<file path="config.mk">
export PLATFORM = asap7
export DESIGN_NAME = shift_sequencer
export DESIGN_NICKNAME = d
export VERILOG_FILES = /design/src/rtl/shift_pkg.sv /design/src/rtl/shift_sequencer.sv
export SDC_FILE = /design/constraint.sdc
export NUM_CORES = 1
export LEC_CHECK = 0
export ABC_CLOCK_PERIOD_IN_PS = 441
export BUFFER_PORTS_ARGS = -buffer_cell BUFx2_ASAP7_75t_R
export CAP_MARGIN = 0
export CELL_PAD_IN_SITES_DETAIL_PLACEMENT = 1
export CELL_PAD_IN_SITES_GLOBAL_PLACEMENT = 2
export CORE_MARGIN = 1
export CORE_UTILIZATION = 30
export CORNER = BC
export DETAILED_ROUTE_END_ITERATION = 12
export PLACE_DENSITY_LB_ADDON = 0.08
export REMOVE_ABC_BUFFERS = 1
export SLEW_MARGIN = 10
export SYNTH_ARGS = -nofsm -noshare
export SYNTH_HDL_FRONTEND = slang
export SYNTH_SLANG_ARGS = --single-unit
</file>
<file path="constraint.sdc">
# times in ps, capacitances in fF
create_clock -name clk -period 441 [get_ports clk]
set_input_delay 22.05 -clock clk [delete_from_list [all_inputs] [get_ports clk]]
set_output_delay 22.05 -clock clk [all_outputs]
set_load 1 [all_outputs]
</file>
<file path="src/rtl/shift_pkg.sv">
// Shared definitions for the shifter-operand sequencer: FSM states, Rs amount
// width and the shifter's shift_control encodings.
package shift_pkg;

  typedef enum logic [1:0] {
    ST_IDLE    = 2'd0,
    ST_RS_WAIT = 2'd1,
    ST_SHIFT   = 2'd2,
    ST_DONE    = 2'd3
  } state_t;

  localparam int AMT_REG_BITS = 8;

  // shift_control encodings understood by the shifter_rotater; the sequencer
  // passes these through untouched.
  localparam logic [2:0] SH_LSL = 3'b000;
  localparam logic [2:0] SH_LSR = 3'b001;
  localparam logic [2:0] SH_ASR = 3'b010;
  localparam logic [2:0] SH_ROR = 3'b011;

endpackage

</file>
<file path="src/rtl/shift_sequencer.sv">
// Execute-stage sequencer for ARM shifter operands: latches a request, fetches
// Rs when the amount is register-specified, fires the shifter once, holds the result.
//
// state      | meaning
// -----------+-----------------------------------------------------------
// ST_IDLE    | no operation in flight, ready for a request
// ST_RS_WAIT | waiting on the Rs read port for the shift amount
// ST_SHIFT   | shifter enabled this cycle, result captured at its end
// ST_DONE    | result held on res_* until downstream accepts it
module shift_sequencer #(
  parameter int DATA_W     = 32,
  parameter int RS_TIMEOUT = 15
) (
  input  logic              clk,
  input  logic              rst,
  input  logic              flush,
  input  logic              req_valid,
  output logic              req_ready,
  input  logic [DATA_W-1:0] req_data,
  input  logic [2:0]        req_ctrl,
  input  logic [4:0]        req_imm,
  input  logic              req_reg_shift,
  input  logic [3:0]        req_rs_idx,
  input  logic              req_carry,
  output logic              rs_rd_en,
  output logic [3:0]        rs_rd_idx,
  input  logic [31:0]       rs_rd_data,
  input  logic              rs_rd_valid,
  output logic [DATA_W-1:0] sh_in_data,
  output logic [31:0]       sh_amt_reg,
  output logic [2:0]        sh_control,
  output logic [4:0]        sh_amt_imm,
  output logic              sh_enable,
  output logic              sh_carry_in,
  input  logic [DATA_W-1:0] sh_out_data,
  input  logic              sh_carry_out,
  output logic              res_valid,
  input  logic              res_ready,
  output logic [DATA_W-1:0] res_data,
  output logic              res_carry,
  output logic              res_err
);
  import shift_pkg::*;

  localparam int CNT_W = $clog2(RS_TIMEOUT + 1);

  state_t state, state_nxt;

  logic [DATA_W-1:0]       op_data;
  logic [2:0]              op_ctrl;
  logic [4:0]              op_imm;
  logic [3:0]              op_rs_idx;
  logic                    op_carry;
  logic [AMT_REG_BITS-1:0] amt_reg;
  logic [CNT_W-1:0]        wait_cnt;
  logic [DATA_W-1:0]       res_data_q;
  logic                    res_carry_q;
  logic                    err_q;

  logic accept;
  logic rs_hit;
  logic rs_zero;
  logic timeout;
  logic unused_rs_hi;

  // Only the low byte of Rs carries the amount.
  assign unused_rs_hi = ^rs_rd_data[31:AMT_REG_BITS];

  assign req_ready = !rst && !flush &&
                     (state == ST_IDLE || (state == ST_DONE && res_ready));
  assign accept    = req_valid && req_ready;
  assign rs_hit    = (state == ST_RS_WAIT) && rs_rd_valid && !flush;
  assign rs_zero   = (rs_rd_data[AMT_REG_BITS-1:0] == '0);
  assign timeout   = (state == ST_RS_WAIT) && !rs_rd_valid && !flush &&
                     (wait_cnt == CNT_W'(RS_TIMEOUT - 1));

  always_comb begin
    state_nxt = state;
    rs_rd_en  = 1'b0;
    sh_enable = 1'b0;
    res_valid = 1'b0;
    case (state)
      ST_IDLE: begin
        if (accept) state_nxt = req_reg_shift ? ST_RS_WAIT : ST_SHIFT;
      end
      ST_RS_WAIT: begin
        rs_rd_en = 1'b1;
        if (rs_rd_valid)  state_nxt = rs_zero ? ST_DONE : ST_SHIFT;
        else if (timeout) state_nxt = ST_IDLE;
      end
      ST_SHIFT: begin
        sh_enable = 1'b1;
        state_nxt = ST_DONE;
      end
      ST_DONE: begin
        res_valid = 1'b1;
        if (res_ready) begin
          if (accept) state_nxt = req_reg_shift ? ST_RS_WAIT : ST_SHIFT;
          else        state_nxt = ST_IDLE;
        end
      end
      default: state_nxt = ST_IDLE;
    endcase
    if (flush) state_nxt = ST_IDLE;
  end

  always_ff @(posedge clk) begin
    if (rst) begin
      state       <= ST_IDLE;
      op_data     <= '0;
      op_ctrl     <= '0;
      op_imm      <= '0;
      op_rs_idx   <= '0;
      op_carry    <= 1'b0;
      amt_reg     <= '0;
      wait_cnt    <= '0;
      res_data_q  <= '0;
      res_carry_q <= 1'b0;
      err_q       <= 1'b0;
    end else begin
      state    <= state_nxt;
      err_q    <= timeout;
      wait_cnt <= (state == ST_RS_WAIT && state_nxt == ST_RS_WAIT) ?
                  wait_cnt + CNT_W'(1) : '0;

      if (accept) begin
        op_data   <= req_data;
        op_ctrl   <= req_ctrl;
        // The unused amount source is forced to zero so the shifter sees one.
        op_imm    <= req_reg_shift ? 5'd0 : req_imm;
        op_rs_idx <= req_rs_idx;
        op_carry  <= req_carry;
        amt_reg   <= '0;
      end else if (rs_hit) begin
        amt_reg <= rs_rd_data[AMT_REG_BITS-1:0];
      end

      if (state == ST_SHIFT && !flush) begin
        res_data_q  <= sh_out_data;
        res_carry_q <= sh_carry_out;
      end else if (rs_hit && rs_zero) begin
        res_data_q  <= op_data;
        res_carry_q <= op_carry;
      end
    end
  end

  assign rs_rd_idx   = op_rs_idx;
  assign sh_in_data  = op_data;
  assign sh_amt_reg  = {{(32 - AMT_REG_BITS){1'b0}}, amt_reg};
  assign sh_control  = op_ctrl;
  assign sh_amt_imm  = op_imm;
  assign sh_carry_in = op_carry;
  assign res_data    = res_data_q;
  assign res_carry   = res_carry_q;
  assign res_err     = err_q;

endmodule

</file>
<file path="asap7_excerpts/config.mk">
# From asap7/config.mk (excerpt)
# A value set with ?= is a default, which the design's own settings replace.
export DONT_USE_CELLS          = *x1p*_ASAP7* *xp*_ASAP7*
export DONT_USE_CELLS          += SDF* ICG*
export PLACE_DENSITY ?= 0.60
export MIN_ROUTING_LAYER       ?= M2
export MIN_CLK_ROUTING_LAYER   ?= M4
export MAX_ROUTING_LAYER       ?= M7
</file>
<file path="asap7_excerpts/tech.lef">
# From asap7/lef/asap7_tech_1x_201209.lef (excerpt)
LAYER M2
  TYPE ROUTING ;
  DIRECTION HORIZONTAL ;
  WIDTH 0.018 ;
  PITCH 0.045 0.036 ;
END M2
LAYER M3
  TYPE ROUTING ;
  DIRECTION VERTICAL ;
  PITCH 0.036 ;
  WIDTH 0.018 ;
END M3
LAYER M4
  TYPE ROUTING ;
  DIRECTION HORIZONTAL ;
  PITCH 0.048 ;
  WIDTH 0.024 ;
END M4
LAYER M5
  TYPE ROUTING ;
  DIRECTION VERTICAL ;
  PITCH 0.048 ;
  WIDTH 0.024 ;
END M5
LAYER M6
  TYPE ROUTING ;
  DIRECTION HORIZONTAL ;
  PITCH 0.064 ;
  WIDTH 0.032 ;
END M6
LAYER M7
  TYPE ROUTING ;
  DIRECTION VERTICAL ;
  PITCH 0.064 ;
  WIDTH 0.032 ;
  TYPE ROUTING ;
  DIRECTION VERTICAL ;
END M7
# From asap7/lef/asap7sc7p5t_28_R_1x_220121a.lef (excerpt)
SITE asap7sc7p5t
  CLASS CORE ;
  SIZE 0.054 BY 0.270 ;
END asap7sc7p5t
</file>
<file path="asap7_excerpts/setRC.tcl">
# From asap7/setRC.tcl (excerpt)
# Resistance in kohm and capacitance in fF, per um of wire. Final timing uses extracted values instead.
set_layer_rc -layer M2 -resistance 4.62311E-02 -capacitance 1.84542E-01
set_layer_rc -layer M3 -resistance 3.63251E-02 -capacitance 1.53955E-01
set_layer_rc -layer M4 -resistance 2.03083E-02 -capacitance 1.89434E-01
set_layer_rc -layer M5 -resistance 1.93005E-02 -capacitance 1.71593E-01
set_layer_rc -layer M6 -resistance 1.18619E-02 -capacitance 1.76146E-01
set_layer_rc -layer M7 -resistance 1.25311E-02 -capacitance 1.47030E-01
set_wire_rc -signal -resistance 3.23151E-02 -capacitance 1.73323E-01
set_wire_rc -clock -resistance 5.13971E-02 -capacitance 1.44549E-01
</file>
<file path="asap7_excerpts/cells.lib">
/* Parts of the Liberty data used for synthesis and timing (excerpt, values as in the source). It
   holds, for a selection of cell families, the type with the most total area after synthesis (run
   1). It also covers part of the worst setup path after layout (run 1). Delay tables are given for
   some arcs of that path, cut to the rows and columns near its slews and loads. Where several
   tables fit an arc's edges, the slowest sets its delay; tables that set no delay on this path are
   left out. All files have the units and conditions of the first. Everything else is left out. */
/* asap7/lib/NLDM/asap7sc7p5t_AO_RVT_FF_nldm_211120.lib.gz */
library (asap7sc7p5t_AO_RVT_FF_nldm_211120) {
  delay_model : table_lookup;
  capacitive_load_unit (1,ff);
  leakage_power_unit : "1pW";
  time_unit : "1ps";
  voltage_unit : "1V";
  input_threshold_pct_fall : 50;
  input_threshold_pct_rise : 50;
  nom_temperature : 0;
  nom_voltage : 0.77;
  output_threshold_pct_fall : 50;
  output_threshold_pct_rise : 50;
  slew_lower_threshold_pct_fall : 10;
  slew_lower_threshold_pct_rise : 10;
  slew_upper_threshold_pct_fall : 90;
  slew_upper_threshold_pct_rise : 90;
  operating_conditions (PVT_0P77V_0C) {
    process : 1;
    temperature : 0;
    voltage : 0.77;
  }
  lu_table_template (delay_template_7x7_x1) {
    variable_1 : input_net_transition;
    variable_2 : total_output_net_capacitance;
  }
  cell (AO21x1_ASAP7_75t_R) {
    area : 0.08748;
    pin (Y) {
      direction : output;
      function : "(A1 * A2) + (B)";
      timing () {
        related_pin : "B";
        timing_sense : positive_unate;
        timing_type : combinational;
        when : "(!A1 * A2)";
        cell_fall (delay_template_7x7_x1) {
          index_1 ("5, 10, 20");
          index_2 ("1.44, 2.88");
          values ( \
            "17.1689, 20.9613", \
            "18.2854, 22.0666", \
            "20.3957, 24.1997" \
          );
        }
      }
    }
    pin (A1) {
      direction : input;
      capacitance : 0.620008;
    }
    pin (A2) {
      direction : input;
      capacitance : 0.634173;
    }
    pin (B) {
      direction : input;
      capacitance : 0.634463;
    }
  }
}
/* asap7/lib/NLDM/asap7sc7p5t_INVBUF_RVT_FF_nldm_220122.lib.gz */
library (asap7sc7p5t_INVBUF_RVT_FF_nldm_211120) {
  lu_table_template (delay_template_7x7_x1) {
    variable_1 : input_net_transition;
    variable_2 : total_output_net_capacitance;
  }
  cell (BUFx3_ASAP7_75t_R) {
    area : 0.08748;
    pin (Y) {
      direction : output;
      function : "A";
      timing () {
        related_pin : "A";
        timing_sense : positive_unate;
        timing_type : combinational;
        cell_fall (delay_template_7x7_x1) {
          index_1 ("80, 160, 320");
          index_2 ("11.52, 23.04, 46.08");
          values ( \
            "37.8172, 47.0131, 64.9496", \
            "47.4446, 56.6964, 74.5096", \
            "61.3955, 71.0156, 88.8578" \
          );
        }
      }
    }
    pin (A) {
      direction : input;
      capacitance : 0.693513;
    }
  }
  cell (INVx1_ASAP7_75t_R) {
    area : 0.04374;
    leakage_power () {
      value : 32.6162;
    }
    pin (Y) {
      direction : output;
      function : "!A";
    }
    pin (A) {
      direction : input;
      capacitance : 0.683716;
    }
  }
}
/* asap7/lib/NLDM/asap7sc7p5t_OA_RVT_FF_nldm_211120.lib.gz */
library (asap7sc7p5t_OA_RVT_FF_nldm_211120) {
  lu_table_template (delay_template_7x7_x1) {
    variable_1 : input_net_transition;
    variable_2 : total_output_net_capacitance;
  }
  cell (OAI21x1_ASAP7_75t_R) {
    area : 0.11664;
    pin (Y) {
      direction : output;
      function : "(!A1 * !A2) + (!B)";
      timing () {
        related_pin : "B";
        timing_sense : negative_unate;
        timing_type : combinational;
        when : "(!A1 * A2)";
        cell_rise (delay_template_7x7_x1) {
          index_1 ("10, 20, 40");
          index_2 ("0.72, 1.44, 2.88");
          values ( \
            "5.77036, 7.0775, 9.24196", \
            "7.50921, 9.28714, 12.1151", \
            "9.86958, 12.2873, 16.1448" \
          );
        }
      }
    }
    pin (A1) {
      direction : input;
      capacitance : 1.23921;
    }
    pin (A2) {
      direction : input;
      capacitance : 1.07892;
    }
    pin (B) {
      direction : input;
      capacitance : 1.37889;
    }
  }
}
/* asap7/lib/NLDM/asap7sc7p5t_SIMPLE_RVT_FF_nldm_211120.lib.gz */
library (asap7sc7p5t_SIMPLE_RVT_FF_nldm_250407) {
  lu_table_template (delay_template_7x7) {
    variable_1 : input_net_transition;
    variable_2 : total_output_net_capacitance;
  }
  cell (AND2x2_ASAP7_75t_R) {
    area : 0.08748;
    pin (Y) {
      direction : output;
      function : "(A * B)";
      timing () {
        related_pin : "B";
        timing_sense : positive_unate;
        timing_type : combinational;
        cell_fall (delay_template_7x7) {
          index_1 ("40, 80, 160");
          index_2 ("1.44, 2.88");
          values ( \
            "23.5796, 25.9486", \
            "30.38, 32.9329", \
            "40.1348, 43.0062" \
          );
        }
      }
    }
    pin (A) {
      direction : input;
      capacitance : 0.565527;
    }
    pin (B) {
      direction : input;
      capacitance : 0.577011;
    }
  }
  cell (OR3x1_ASAP7_75t_R) {
    area : 0.08748;
    cell_leakage_power : 72.8067;
    leakage_power () {
      value : 72.8067;
    }
    pin (Y) {
      direction : output;
      function : "(A) + (B) + (C)";
    }
    pin (A) {
      direction : input;
      capacitance : 0.653695;
    }
    pin (B) {
      direction : input;
      capacitance : 0.613187;
    }
    pin (C) {
      direction : input;
      capacitance : 0.646268;
    }
  }
}
/* asap7/lib/NLDM/asap7sc7p5t_SEQ_RVT_FF_nldm_220123.lib */
library (asap7sc7p5t_SEQ_RVT_FF_nldm_220123) {
  lu_table_template (delay_template_7x7) {
    variable_1 : input_net_transition;
    variable_2 : total_output_net_capacitance;
  }
  cell (DFFHQNx1_ASAP7_75t_R) {
    area : 0.2916;
    leakage_power () {
      value : 150.698;
    }
    pin (QN) {
      direction : output;
      function : "IQN";
      timing () {
        related_pin : "CLK";
        timing_sense : non_unate;
        timing_type : rising_edge;
        cell_fall (delay_template_7x7) {
          index_1 ("20, 40, 80");
          index_2 ("5.76, 11.52, 23.04");
          values ( \
            "54.6668, 69.46, 96.7046", \
            "58.5865, 73.3693, 100.627", \
            "63.7651, 78.5317, 105.809" \
          );
        }
      }
    }
    pin (CLK) {
      direction : input;
      capacitance : 0.52201;
    }
    pin (D) {
      direction : input;
      capacitance : 0.62135;
    }
    ff (IQN,IQNN) {
      clocked_on : "CLK";
      next_state : "!D";
    }
  }
}
</file>
; ---- Yosys cells after proc, flatten, opt, wreduce, memory -nomap -nowiden
; Cells that the tools add are included.
[totals]
register_bits = 93
in_bits = 117
output_inout_bits = 115
word_cells = 56
[op_classes]
add_sub_neg = 1
eq_ne = 5
n_mux = 17
n_bitwise = 1
n_reduce_logical = 21
[ops]
columns = cell, n
row1 = 2-to-1 mux 32 bit, 2
row2 = 2-to-1 mux 2 bit, 7
row3 = logical AND 1 bit, 12
row4 = logical NOT 8 bit, 1
row5 = case mux 2 bit (4 select lines), 1
row6 = 2-to-1 mux 1 bit, 6
row7 = 2-to-1 mux 5 bit, 1
row8 = "adder 4 x 1 -> 4 bit, second input constant", 1
row9 = "== test 2 x 1 -> 1 bit, second input constant", 2
row10 = "== test 2 bit, second input constant", 2
row11 = "== test 4 bit, second input constant", 1
row12 = OR reduction 2 bit, 2
row13 = logical NOT 1 bit, 3
row14 = logical NOT 2 bit, 1
row15 = nonzero test 2 bit, 1
row16 = logical OR 1 bit, 1
row17 = inverter 1 bit, 1

; ---- Logic depth before layout (Yosys ltp)
; Gate-level depths: netlist (run 1).
[depth]
ltp_word = 13
ltp_mapped = 8
ltp_nobuf = 5

; ---- Least setup slack after synthesis (run 1)
; OpenSTA, ideal clock, no wires.
[synth_path]
path_kind = reg2reg
start = reg state[1]
end = reg res_data_q[10] (netlist: res_data[10])
setup_ps = 13.9
t_arrival_ps = 175.2
t_required_ps = 427.1
path_slack_ps = 252.0
path_stages_with_launch = 7
n_path_buf = 2
synth_period_minus_slack_ps = 189.0
cell_sequence = DFFHQNx1 INVx3 AND3x1 BUFx3 BUFx2 AOI22x1 AOI21x1
[synth_between]
elab_chain_len = 5
elab_cells_between_ends = 8
cone_classes = eq/ne: 2 / mux: 1 / reduce/logical: 5
[synth_rtl]
columns = item, line
row1 = "start, declared", shift_sequencer.sv:47  ; state_t state, state_nxt;
row2 = "start signal, assigned", shift_sequencer.sv:121  ; state <= state_nxt;
row3 = == test 2 x 1 -> 1 bit, shift_sequencer.sv:72  ; assign rs_hit = (state == ST_RS_WAIT) && rs_rd_valid && !flush;
row4 = logical AND 1 bit (2 in series), shift_sequencer.sv:72
row5 = logical AND 1 bit, shift_sequencer.sv:141  ; end else if (rs_hit && rs_zero) begin
row6 = nonzero test 2 bit (no source line), n/a
row7 = "end signal, assigned", shift_sequencer.sv:139  ; res_data_q <= sh_out_data;
row8 = "end signal, assigned", shift_sequencer.sv:142  ; res_data_q <= op_data;
row9 = "end, declared", shift_sequencer.sv:56  ; logic [DATA_W-1:0] res_data_q;
; Parallel ways exist; a longest one is shown, timed or not.
; A chain may end at the register's enable or synchronous reset.

; ---- Worst setup path in the final report (run 1)
[layout_path]
start = reg state[0]
end = reg op_data[8] (netlist: sh_in_data[8])
[layout_between]
elab_chain_len = 5
elab_cells_between_ends = 6
cone_classes = eq/ne: 1 / reduce/logical: 5
[layout_rtl]
columns = item, line
row1 = == test 2 bit, shift_sequencer.sv:70  ; (state == ST_IDLE || (state == ST_DONE && res_ready));
row2 = logical AND 1 bit, shift_sequencer.sv:70
row3 = logical OR 1 bit *, shift_sequencer.sv:70
row4 = logical AND 1 bit *, shift_sequencer.sv:69  ; assign req_ready = !rst && !flush &&
row5 = logical AND 1 bit *, shift_sequencer.sv:71  ; assign accept = req_valid && req_ready;
row6 = "end signal, assigned", shift_sequencer.sv:127  ; op_data <= req_data;
row7 = "end, declared", shift_sequencer.sv:49  ; logic [DATA_W-1:0] op_data;
; Mark *: on every way between the ends. The rest lies on a longest branch, timed or not.

; ---- Cells and area after synthesis (run 1), for the excerpt's cell types
[synth_cells_by_type]
columns = cell, n, total_area_um2
row1 = DFFHQNx1, 93, 27.119
row2 = INVx1, 150, 6.561
row3 = OR3x1, 57, 4.986
row4 = OAI21x1, 41, 4.782
row5 = BUFx3, 10, 0.875
row6 = AND2x2, 4, 0.350
row7 = AO21x1, 2, 0.175
row8 = other types (25), 176, 19.479
row9 = total, 533, 64.327

; ---- Cell delays on the worst setup path of the routed design (run 1)
; With extracted wires. A load is pins plus wire; the timer also models wire resistance, so a delay can differ from the table's value at that load.
[layout_path_start]
path_kind = reg2reg
launch_clk_at_ps = 48.7
[layout_arcs]
columns = cell, pins, edge_in_out, input_wire_delay_ps, input_slew_ps, fanout, load_fF, arc_delay_ps
row1 = DFFHQNx1, CLK to QN, rise to fall, 0.0, 21.7, 9, 9.86, 65.2
row2 = AND2x2, B to Y, fall to fall, 0.7, 60.7, 2, 1.79, 27.7
row3 = AO21x1, B to Y, fall to fall, 0.1, 9.9, 2, 1.90, 19.4
row4 = AND3x1, B to Y, fall to fall, 0.1, 13.3, 25, 23.36, 63.0
row5 = BUFx3, A to Y, fall to fall, 4.3, 127.7, 22, 20.48, 49.1
row6 = OR3x1, C to Y, fall to fall, 3.5, 43.4, 1, 1.45, 27.8
row7 = OAI21x1, B to Y, fall to rise, 0.1, 14.3, 1, 0.79, 6.6
[layout_path_end]
t_arrival_ps = 316.5
t_required_ps = 477.2
path_slack_ps = 160.7

==> flow_metrics.env, run 1 <==
export IMPL_ff2ff_setup_slack_ps=161
export IMPL_start_util=0.308
export IMPL_h_tree_depth=3
export IMPL_synth_area_per_cell_um2=0.121
export IMPL_hold_viol=0
export IMPL_maxSlewViolCount=0
export IMPL_synth_ff_type="DFFHQNx1"
export IMPL_post_cts_resized=0
export IMPL_setup_violations=0
export IMPL_cts_num_sinks=93
export IMPL_insertion_delay_ps=49
export IMPL_crit_type="reg2reg"
export IMPL_synth_top_cell_area_share=0.422
export IMPL_p_leak_nw=51.8
export IMPL_wl_per_cell_um=1.83
export IMPL_clock_path_buffers=2
export IMPL_grt_max_degree=82
export IMPL_peakVddDrop_v=0.00184
export IMPL_rr_startpoint="state[0]"
export IMPL_wl_um=1750
export IMPL_drt_iter0_drc=88
export IMPL_worst_pin_slew_ps=217
export IMPL_die_h_um=16.6
export IMPL_status="finished clean"
export IMPL_rsz0062_at_grt="false"
export IMPL_ys_seq_elements=93
export IMPL_vias=5469
export IMPL_min_path_type="in2reg"
export IMPL_drc_errors=0
export IMPL_globalRouteOverflowTotal=0
export IMPL_rr_endpoint="sh_in_data[8]"
export IMPL_die_w_um=16.6
export IMPL_wl_m4_um=155
export IMPL_ys_warn_count=1
export IMPL_synth_top_cell_by_area="DFFHQNx1"
export IMPL_dp_hpwl_um=1220
export IMPL_cp_end_kind="register"
export IMPL_crit_path_max_fanout=25
export IMPL_max_slew_margin=0.322
export IMPL_num_io_pins=232
export IMPL_firstDrtPassIters=3
export IMPL_rows=53
export IMPL_ant_nets=0
export IMPL_async_flop_share=0
export IMPL_cts_made_buffers=9
export IMPL_track_usage=0.0775
export IMPL_grt_pass1_wl_um=2790
export IMPL_ys_seq_area_frac=0.422
export IMPL_die_area_um2=277
export IMPL_core_area_um2=209
export IMPL_layout_drive_gt1_share=0.445
export IMPL_numPortBuffers=183
export IMPL_period_needed_ps=280
export IMPL_clk_pin_slew_worst_paths_ps=22
export IMPL_synth_area_um2=64.3
export IMPL_hold_slack_ps=2.79
export IMPL_critical_path_arrival_ps=317
export IMPL_crit_path_end="sh_in_data[8]"
export IMPL_synth_most_common_cell="INVx1"
export IMPL_synth_cell_types=32
export IMPL_max_cap_violations=0
export IMPL_critPathLaunch="state[0]"
export IMPL_root_buffer="BUFx4"
export IMPL_worstPathRequired_ps=477
export IMPL_diodes=0
export IMPL_viasPerCell=5.74
export IMPL_synthCells=533
export IMPL_fmaxAchievable_mhz=3570
export IMPL_m2_length_um=680
export IMPL_fin_worst_skew_ps=3.85
export IMPL_ys_top_cells_by_area="DFFHQNx1 (42%), INVx1 (10%), OR3x1 (7.8%), OAI21x1 (7.4%), AOI21x1 (6.0%)"
export IMPL_gp_congestion=0.536
export IMPL_grt_pass1_vias=5786
export IMPL_cts_tree="built"
export IMPL_synthTopCellsByCount="INVx1 (150), DFFHQNx1 (93), OR3x1 (57), OAI21x1 (41), BUFx2 (40)"
export IMPL_critPathLaunchType="register"
export IMPL_r2r_cells=6
export IMPL_final_net_count=960
export IMPL_m3WireLength_um=804
export IMPL_area_delta_synth_final_pct=40.2
export IMPL_post_route_period_util=0.636
export IMPL_cellPowerDensity_nw_per_um2=7790
export IMPL_setup_tns_ps=0
export IMPL_utilization=0.432
[cells in the final DEF, fill, tap and decap left out, types with 3 or more instances in the layout]
cell type	netlist	final
AND2x2	4	4
AND3x1	10	10
AO21x2	5	5
AO221x1	17	17
AOI21x1	33	33
AOI22x1	17	17
BUFx2	40	329
BUFx4	0	9
DFFHQNx1	93	93
INVx1	150	150
NAND2x1	9	9
NOR2x1	7	7
NOR2x2	5	5
OA211x2	8	8
OAI21x1	41	41
OR3x1	57	57
OR4x1	3	3
TIELOx1	1	24
[critical path: stages, from the launching register on]
cell      delay (ps)
DFFHQNx1          65
AND2x2            28
AO21x1            19
AND3x1            63
BUFx3             49
OR3x1             28
OAI21x1            7
[stage by stage]
stage | cells | area [um2] | total power, mW | setup slack, ps
after detailed placement | 793 | 77.4 | 0.453 | 166
final | 953 | 90.2 | 0.703 | 161
after global placement | 793 | 77.4 | 0.453 | 167
after CTS | 953 | 90.2 | 0.709 | 160
after global routing | 953 | 90.2 | 0.724 | 151
after floorplan | 500 | 60.6 | 0.405 | 139
[worst min-delay path by stage]
stage / from / endpoint / slack, ps / cells after the start
5_1_grt: rs_rd_data[7] / amt_reg[7] / 1 / 3
6_report: sh_out_data[27] / res_data[27] / 3 / 4
4_1_cts: sh_out_data[27] / res_data[27] / 0.2 / 4
3_3_place_gp: req_reg_shift / state[1] / 35 / 2
3_5_place_dp: req_reg_shift / state[1] / 35 / 2
2_1_floorplan: rst / res_carry / 17 / 1
[where the power goes]
part	internal [mW]	total [mW]	switching, mW
clock network	0.124	0.235	0.111
logic	0.0665	0.125	0.0583
registers	0.334	0.343	0.00919
total	0.524	0.703	0.178
[cell families after synthesis]
group,after synthesis,synth area share
buffers and inverters,207,0.177
AOI/OAI and AO/OA,128,0.248
and+or+nand+nor,102,0.148
DFF,93,0.422
xor gates and xnor gates,2,0.00499
other,1,0.000680
[layout make-up]
cell class,count,area (um2)
fillers,1481,118
clock inverters,1,0.0729
multi-input cells,232,25.7
flip-flops and latches,93,27.1
inverters,151,6.63
tie cells,24,1.05
clock buffers,14,2.10
well taps,106,3.09
repair buffers,332,24.4
[repair_timing]
item / 4_1_cts / 5_1_grt
hold endpoints to repair: 87 / 0
hold buffers: 145 / 0
setup buffers: 0 / 0
endpoints found under the setup margin: 0 / 0
[layer usage]
layer / vias to the layer above / part of all wire / GRT usage
M7: - / 0 / 0
M6: 0 / 0 / 0
M5: 0 / 0.061 / 0.0328
M4: 114 / 0.089 / 0.0324
M3: 300 / 0.46 / 0.154
M2: 2790 / 0.39 / 0.161
M1: 2265 / - / -
No activity file was read; power rests on OpenSTA's default activity.
==> run 2, diff against run 1 <==
--- a/config.mk
+++ b/config.mk
@@ -5,13 +5,13 @@
 export SDC_FILE = /design/constraint.sdc
 export NUM_CORES = 1
 export LEC_CHECK = 0
-export ABC_CLOCK_PERIOD_IN_PS = 441
+export ABC_CLOCK_PERIOD_IN_PS = 245
 export BUFFER_PORTS_ARGS = -buffer_cell BUFx2_ASAP7_75t_R
 export CAP_MARGIN = 0
 export CELL_PAD_IN_SITES_DETAIL_PLACEMENT = 1
 export CELL_PAD_IN_SITES_GLOBAL_PLACEMENT = 2
 export CORE_MARGIN = 1
-export CORE_UTILIZATION = 30
+export CORE_UTILIZATION = 25
 export CORNER = BC
 export DETAILED_ROUTE_END_ITERATION = 12
 export PLACE_DENSITY_LB_ADDON = 0.08
==> constraint.sdc (replaced) <==
# times in ps, capacitances in fF
create_clock -name clk -period 245 [get_ports clk]
set_input_delay 12.25 -clock clk [delete_from_list [all_inputs] [get_ports clk]]
set_output_delay 12.25 -clock clk [all_outputs]
set_load 1 [all_outputs]
==> flow_metrics.env, run 2 (synthesis gave the netlist of run 1 again) <==
export IMPL_status="finished clean"
export IMPL_numPortBuffers=183
export IMPL_critPathLaunchType="register"
export IMPL_n_fill_cell=1746
export IMPL_critical_path_arrival_ps=261
export IMPL_peakVddDrop_v=0.00391
export IMPL_fin_worst_skew_ps=3.08
export IMPL_vias=6027
export IMPL_cellPowerDensity_nw_per_um2=13300
export IMPL_firstDrtPassIters=4
export IMPL_ant_nets=0
export IMPL_max_cap_violations=0
export IMPL_track_usage=0.0682
export IMPL_cts_made_buffers=9
export IMPL_place_ws_ps=22.9
export IMPL_gp_congestion=0.537
export IMPL_rsz0062_at_grt="false"
export IMPL_utilization=0.383
export IMPL_diodes=0
export IMPL_clk_pin_slew_worst_paths_ps=22
export IMPL_root_buffer="BUFx4"
export IMPL_final_common_cell="BUFx2"
export IMPL_grt_pass1_wl_um=2850
export IMPL_crit_type="reg2reg"
export IMPL_post_route_period_util=0.892
export IMPL_die_area_um2=325
export IMPL_postCtsSetupRepairBufs=0
export IMPL_hold_buffers=168
export IMPL_cts_num_sinks=93
export IMPL_worst_slack_ps=26.4
export IMPL_max_slew_margin=0.676
export IMPL_final_net_count=1053
export IMPL_h_tree_depth=3
export IMPL_dp_hpwl_um=1310
export IMPL_wl_um=1890
export IMPL_crit_buf_inv=1
export IMPL_min_path_type="in2reg"
export IMPL_worst_pin_slew_ps=104
export IMPL_rows=59
export IMPL_hold_viol=0
export IMPL_die_w_um=18.0
export IMPL_cp_slowest_cell="DFFHQNx1"
export IMPL_num_io_pins=232
export IMPL_grt_max_degree=82
export IMPL_max_stage_delay_ps=67
export IMPL_finalInstanceArea_um2=97.6
export IMPL_final_cell_mix="BUFx2 (413), INVx1 (150), DFFHQNx1 (93), OR3x1 (57), OAI21x1 (41)"
export IMPL_path_cells="AND2x2 -> AO21x1 -> AND3x1 -> BUFx3 -> AND3x1 -> AO21x2"
export IMPL_placed_cell_area_um2=78.7
export IMPL_globalRouteOverflowTotal=0
export IMPL_insertion_delay_ps=49
export IMPL_period_needed_ps=219
export IMPL_viasPerCell=5.70
export IMPL_clock_path_buffers=2
export IMPL_wl_per_cell_um=1.78
export IMPL_p_leak_nw=57.7
export IMPL_crit_path_max_fanout=33
export IMPL_cp_end_kind="register"
export IMPL_worstPathRequired_ps=288
export IMPL_start_util=0.253
export IMPL_setup_violations=0
export IMPL_cpLargestDelayFamily="simple AND/OR/NAND/NOR gates"
export IMPL_fmaxAchievable_mhz=4570
export IMPL_layout_drive_gt1_share=0.500
export IMPL_cts_tree="built"
export IMPL_grt_pass1_vias=6143
export IMPL_maxSlewViolCount=0
export IMPL_timing_critical_path_mode_cell="AND3x1"
export IMPL_post_cts_resized=0
export IMPL_area_delta_synth_final_pct=51.7
export IMPL_core_area_um2=255
export IMPL_die_h_um=18.0
export IMPL_drc_errors=0
export IMPL_drt_iter0_drc=87
run 2: layout make-up:
type,count,area (um2),area share
clock buffers,12,1.91,0.0196
multi-input cells,232,25.7,0.264
tie cells,24,1.05,0.0108
flip-flops and latches,93,27.1,0.278
repair buffers,425,31.4,0.322
well taps,118,3.44,0.0353
inverters,151,6.63,0.0680
clock inverters,3,0.262,0.00269
run 2: worst reg2reg max path: cells and delay by family (launching register included):
family | cells | stage delay (ps)
and+or+nand+nor | 3 | 82
AOI/OAI and AO/OA | 2 | 28
buffers and inverters | 1 | 35
DFF | 1 | 67
run 2: routing by layer:
layer  wire [um]  part of all wire  global-route usage
M7             0                 0                   0
M6             0                 0                   0
M5           103             0.055              0.0254
M2           733              0.39               0.146
M4           173             0.092              0.0310
M3           876              0.46               0.132
run 2: final timing paths:
kind	slack [ps]	endpoint	startpoint	depth (start not counted)
min reg2reg	36	res_data[1]	res_data[1]	1
max	26	sh_amt_imm[4]	state[0]	6
min	3	res_data[4]	sh_out_data[4]	5
max reg2reg	26	sh_amt_imm[4]	state[0]	6
run 2: where the power goes:
group / leakage (nW) / internal [mW] / switching (mW)
clock: 1.88 / 0.214 / 0.214
combinational: 40.6 / 0.140 / 0.112
sequential: 15.3 / 0.601 / 0.0166
total: 57.7 / 0.955 / 0.342
run 2: per-stage QoR:
step                      instances  setup TNS (ps)  hold slack (ps)  power [mW]
final                          1058               0             2.55        1.30
after global routing           1058               0            0.412        1.34
after CTS                       996               0            -24.4        1.29
after detailed placement        813               0             25.1       0.818
after global placement          813               0             25.3       0.817
after floorplan                 500           -1324             6.98       0.729
==> run 3, diff against run 2 <==
--- a/config.mk
+++ b/config.mk
@@ -5,13 +5,14 @@
 export SDC_FILE = /design/constraint.sdc
 export NUM_CORES = 1
 export LEC_CHECK = 0
+export ABC_AREA = 1
 export ABC_CLOCK_PERIOD_IN_PS = 245
 export BUFFER_PORTS_ARGS = -buffer_cell BUFx2_ASAP7_75t_R
 export CAP_MARGIN = 0
 export CELL_PAD_IN_SITES_DETAIL_PLACEMENT = 1
 export CELL_PAD_IN_SITES_GLOBAL_PLACEMENT = 2
-export CORE_MARGIN = 1
-export CORE_UTILIZATION = 25
+export CORE_MARGIN = 0.75
+export CORE_UTILIZATION = 26
 export CORNER = BC
 export DETAILED_ROUTE_END_ITERATION = 12
 export PLACE_DENSITY_LB_ADDON = 0.08
==> flow_metrics.env, run 3 <==
export IMPL_crit_path_max_fanout=34
export IMPL_worstPathRequired_ps=287
export IMPL_period_needed_ps=227
export IMPL_worst_pin_slew_ps=78.4
export IMPL_finalInstanceArea_um2=97.9
export IMPL_synth_top_cell_area_share=0.417
export IMPL_max_cap_violations=0
export IMPL_placed_cell_area_um2=80.1
export IMPL_ys_seq_elements=93
export IMPL_async_flop_share=0
export IMPL_place_inst=804
export IMPL_dp_hpwl_um=1280
export IMPL_n_fill_cell=1686
export IMPL_min_path_type="in2reg"
export IMPL_post_route_period_util=0.925
export IMPL_crit_buf_inv=2
export IMPL_grt_max_degree=41
export IMPL_cellPowerDensity_nw_per_um2=13200
export IMPL_ant_nets=0
export IMPL_hold_viol=0
export IMPL_setup_tns_ps=0
export IMPL_cpLargestDelayFamily="simple AND/OR/NAND/NOR gates"
export IMPL_rsz0062_at_grt="false"
export IMPL_max_slew_margin=0.755
export IMPL_drt_iter0_drc=36
export IMPL_path_cells="INVx3 -> NAND2x2 -> NAND2x1 -> NOR2x1 -> NAND2x1 -> BUFx3 -> OA21x2 -> OA21x2"
export IMPL_synthTopCellsByCount="INVx1 (99), DFFHQNx1 (93), OA21x2 (83), BUFx2 (47), NOR2x1 (36)"
export IMPL_final_cell_mix="BUFx2 (395), INVx1 (98), DFFHQNx1 (93), OA21x2 (83), NOR2x1 (36)"
export IMPL_postCtsSetupRepairBufs=0
export IMPL_grt_pass1_wl_um=2880
export IMPL_synth_top_cell_by_area="DFFHQNx1"
export IMPL_synthCells=520
export IMPL_start_util=0.263
export IMPL_cp_end_kind="register"
export IMPL_synth_ff_type="DFFHQNx1"
export IMPL_maxSlewViolCount=0
export IMPL_h_tree_depth=3
export IMPL_final_cell_count_no_fill=1031
export IMPL_critical_path_arrival_ps=269
export IMPL_ys_top_cells_by_area="DFFHQNx1 (42%), OA21x2 (13%), INVx1 (6.7%), AOI21x1 (6.1%), BUFx2 (5.3%)"
export IMPL_wl_um=1870
export IMPL_ys_warn_count=1
export IMPL_utilization=0.396
export IMPL_cp_num_cells=8
export IMPL_diodes=0
export IMPL_track_usage=0.0756
export IMPL_gp_congestion=0.521
export IMPL_rows=58
export IMPL_root_buffer="BUFx4"
export IMPL_synth_cell_types=29
export IMPL_cts_made_buffers=9
export IMPL_grt_pass1_vias=6015
export IMPL_fmaxAchievable_mhz=4410
export IMPL_synth_area_um2=65.0
export IMPL_post_cts_resized=0
export IMPL_clock_path_buffers=2
export IMPL_hold_buffers=165
export IMPL_setup_violations=0
export IMPL_fin_worst_skew_ps=2.91
export IMPL_area_delta_synth_final_pct=50.7
export IMPL_drc_errors=0
export IMPL_num_io_pins=232
export IMPL_synth_most_common_cell="INVx1"
export IMPL_ys_seq_area_frac=0.417
export IMPL_p_leak_nw=60.3
export IMPL_cts_num_sinks=93
export IMPL_numPortBuffers=183
export IMPL_cts_tree="built"
export IMPL_r2r_cells=8
export IMPL_status="finished clean"
export IMPL_critPathLaunchType="register"
export IMPL_cp_slowest_cell="DFFHQNx1"
export IMPL_die_w_um=17.3
export IMPL_clk_pin_slew_worst_paths_ps=22
export IMPL_insertion_delay_ps=49
export IMPL_die_area_um2=300
export IMPL_globalRouteOverflowTotal=0
export IMPL_layout_drive_gt1_share=0.578
export IMPL_final_net_count=1027
export IMPL_crit_type="reg2reg"
export IMPL_die_h_um=17.3
export IMPL_whs_path_depth=5
export IMPL_core_area_um2=247
export IMPL_total_power_mw=1.29
export IMPL_final_common_cell="BUFx2"
export IMPL_vias=5804
export IMPL_max_stage_delay_ps=53
export IMPL_wl_per_cell_um=1.82
export IMPL_firstDrtPassIters=2
export IMPL_viasPerCell=5.63
export IMPL_synth_area_per_cell_um2=0.125
export IMPL_peakVddDrop_v=0.00290
-- run 3: worst paths after layout --
kind / startpoint / to / slack (ps)
worst max-delay path: state[0] / rs_rd_idx[1] / 18
worst min-delay path: req_reg_shift / state[1] / 2
worst max register to register: state[0] / rs_rd_idx[1] / 18
worst min register to register: sh_in_data[3] / res_data[3] / 36
-- run 3: layer usage --
metal / routed length [um] / up-vias / GRT usage / part of all wire
M1: - / 2382 / - / -
M3: 883 / 306 / 0.148 / 0.47
M5: 90 / 0 / 0.0345 / 0.048
M7: 0 / - / 0 / 0
M4: 150 / 125 / 0.0289 / 0.080
M2: 749 / 2991 / 0.159 / 0.40
M6: 0 / 0 / 0 / 0
-- run 3: through the flow --
step                hold WS (ps)  setup WS [ps]
CTS                        -16.1           20.0
detailed placement          26.4           17.2
finish                      2.06           18.4
global route               0.683           6.97
global placement            26.2           19.9
floorplan                   6.98           -138
-- run 3: logic make-up after synthesis --
logic type             after synthesis  share of synthesized area
AO/OA/AOI/OAI                      167                      0.293
buffers and inverters              154                      0.134
AND/OR/NAND/NOR                    102                      0.148
flip-flops                          93                      0.417
XOR/XNOR                             3                    0.00741
other                                1                   0.000673
-- run 3: worst register-to-register path: cells and delay by family (launching register included) --
kind | cells | stage delay (ps)
buffers and inverters | 2 | 52
flip-flops | 1 | 53
AO/OA/AOI/OAI | 2 | 57
AND/OR/NAND/NOR | 4 | 58
-- run 3: power breakdown --
part	switching (mW)	internal [mW]
registers	0.00729	0.592
clock network	0.215	0.245
logic	0.0971	0.133
-- run 3: cell type report --
class	count	area, um2	area share
sequential	93	27.1	0.277
timing repair buffer	408	30.2	0.308
clock buffer	14	2.22	0.0226
tap	116	3.38	0.0346
clock inverter	2	0.190	0.00194
tie	24	1.05	0.0107
inverter	102	4.64	0.0474
multi-input combinational	272	29.1	0.297
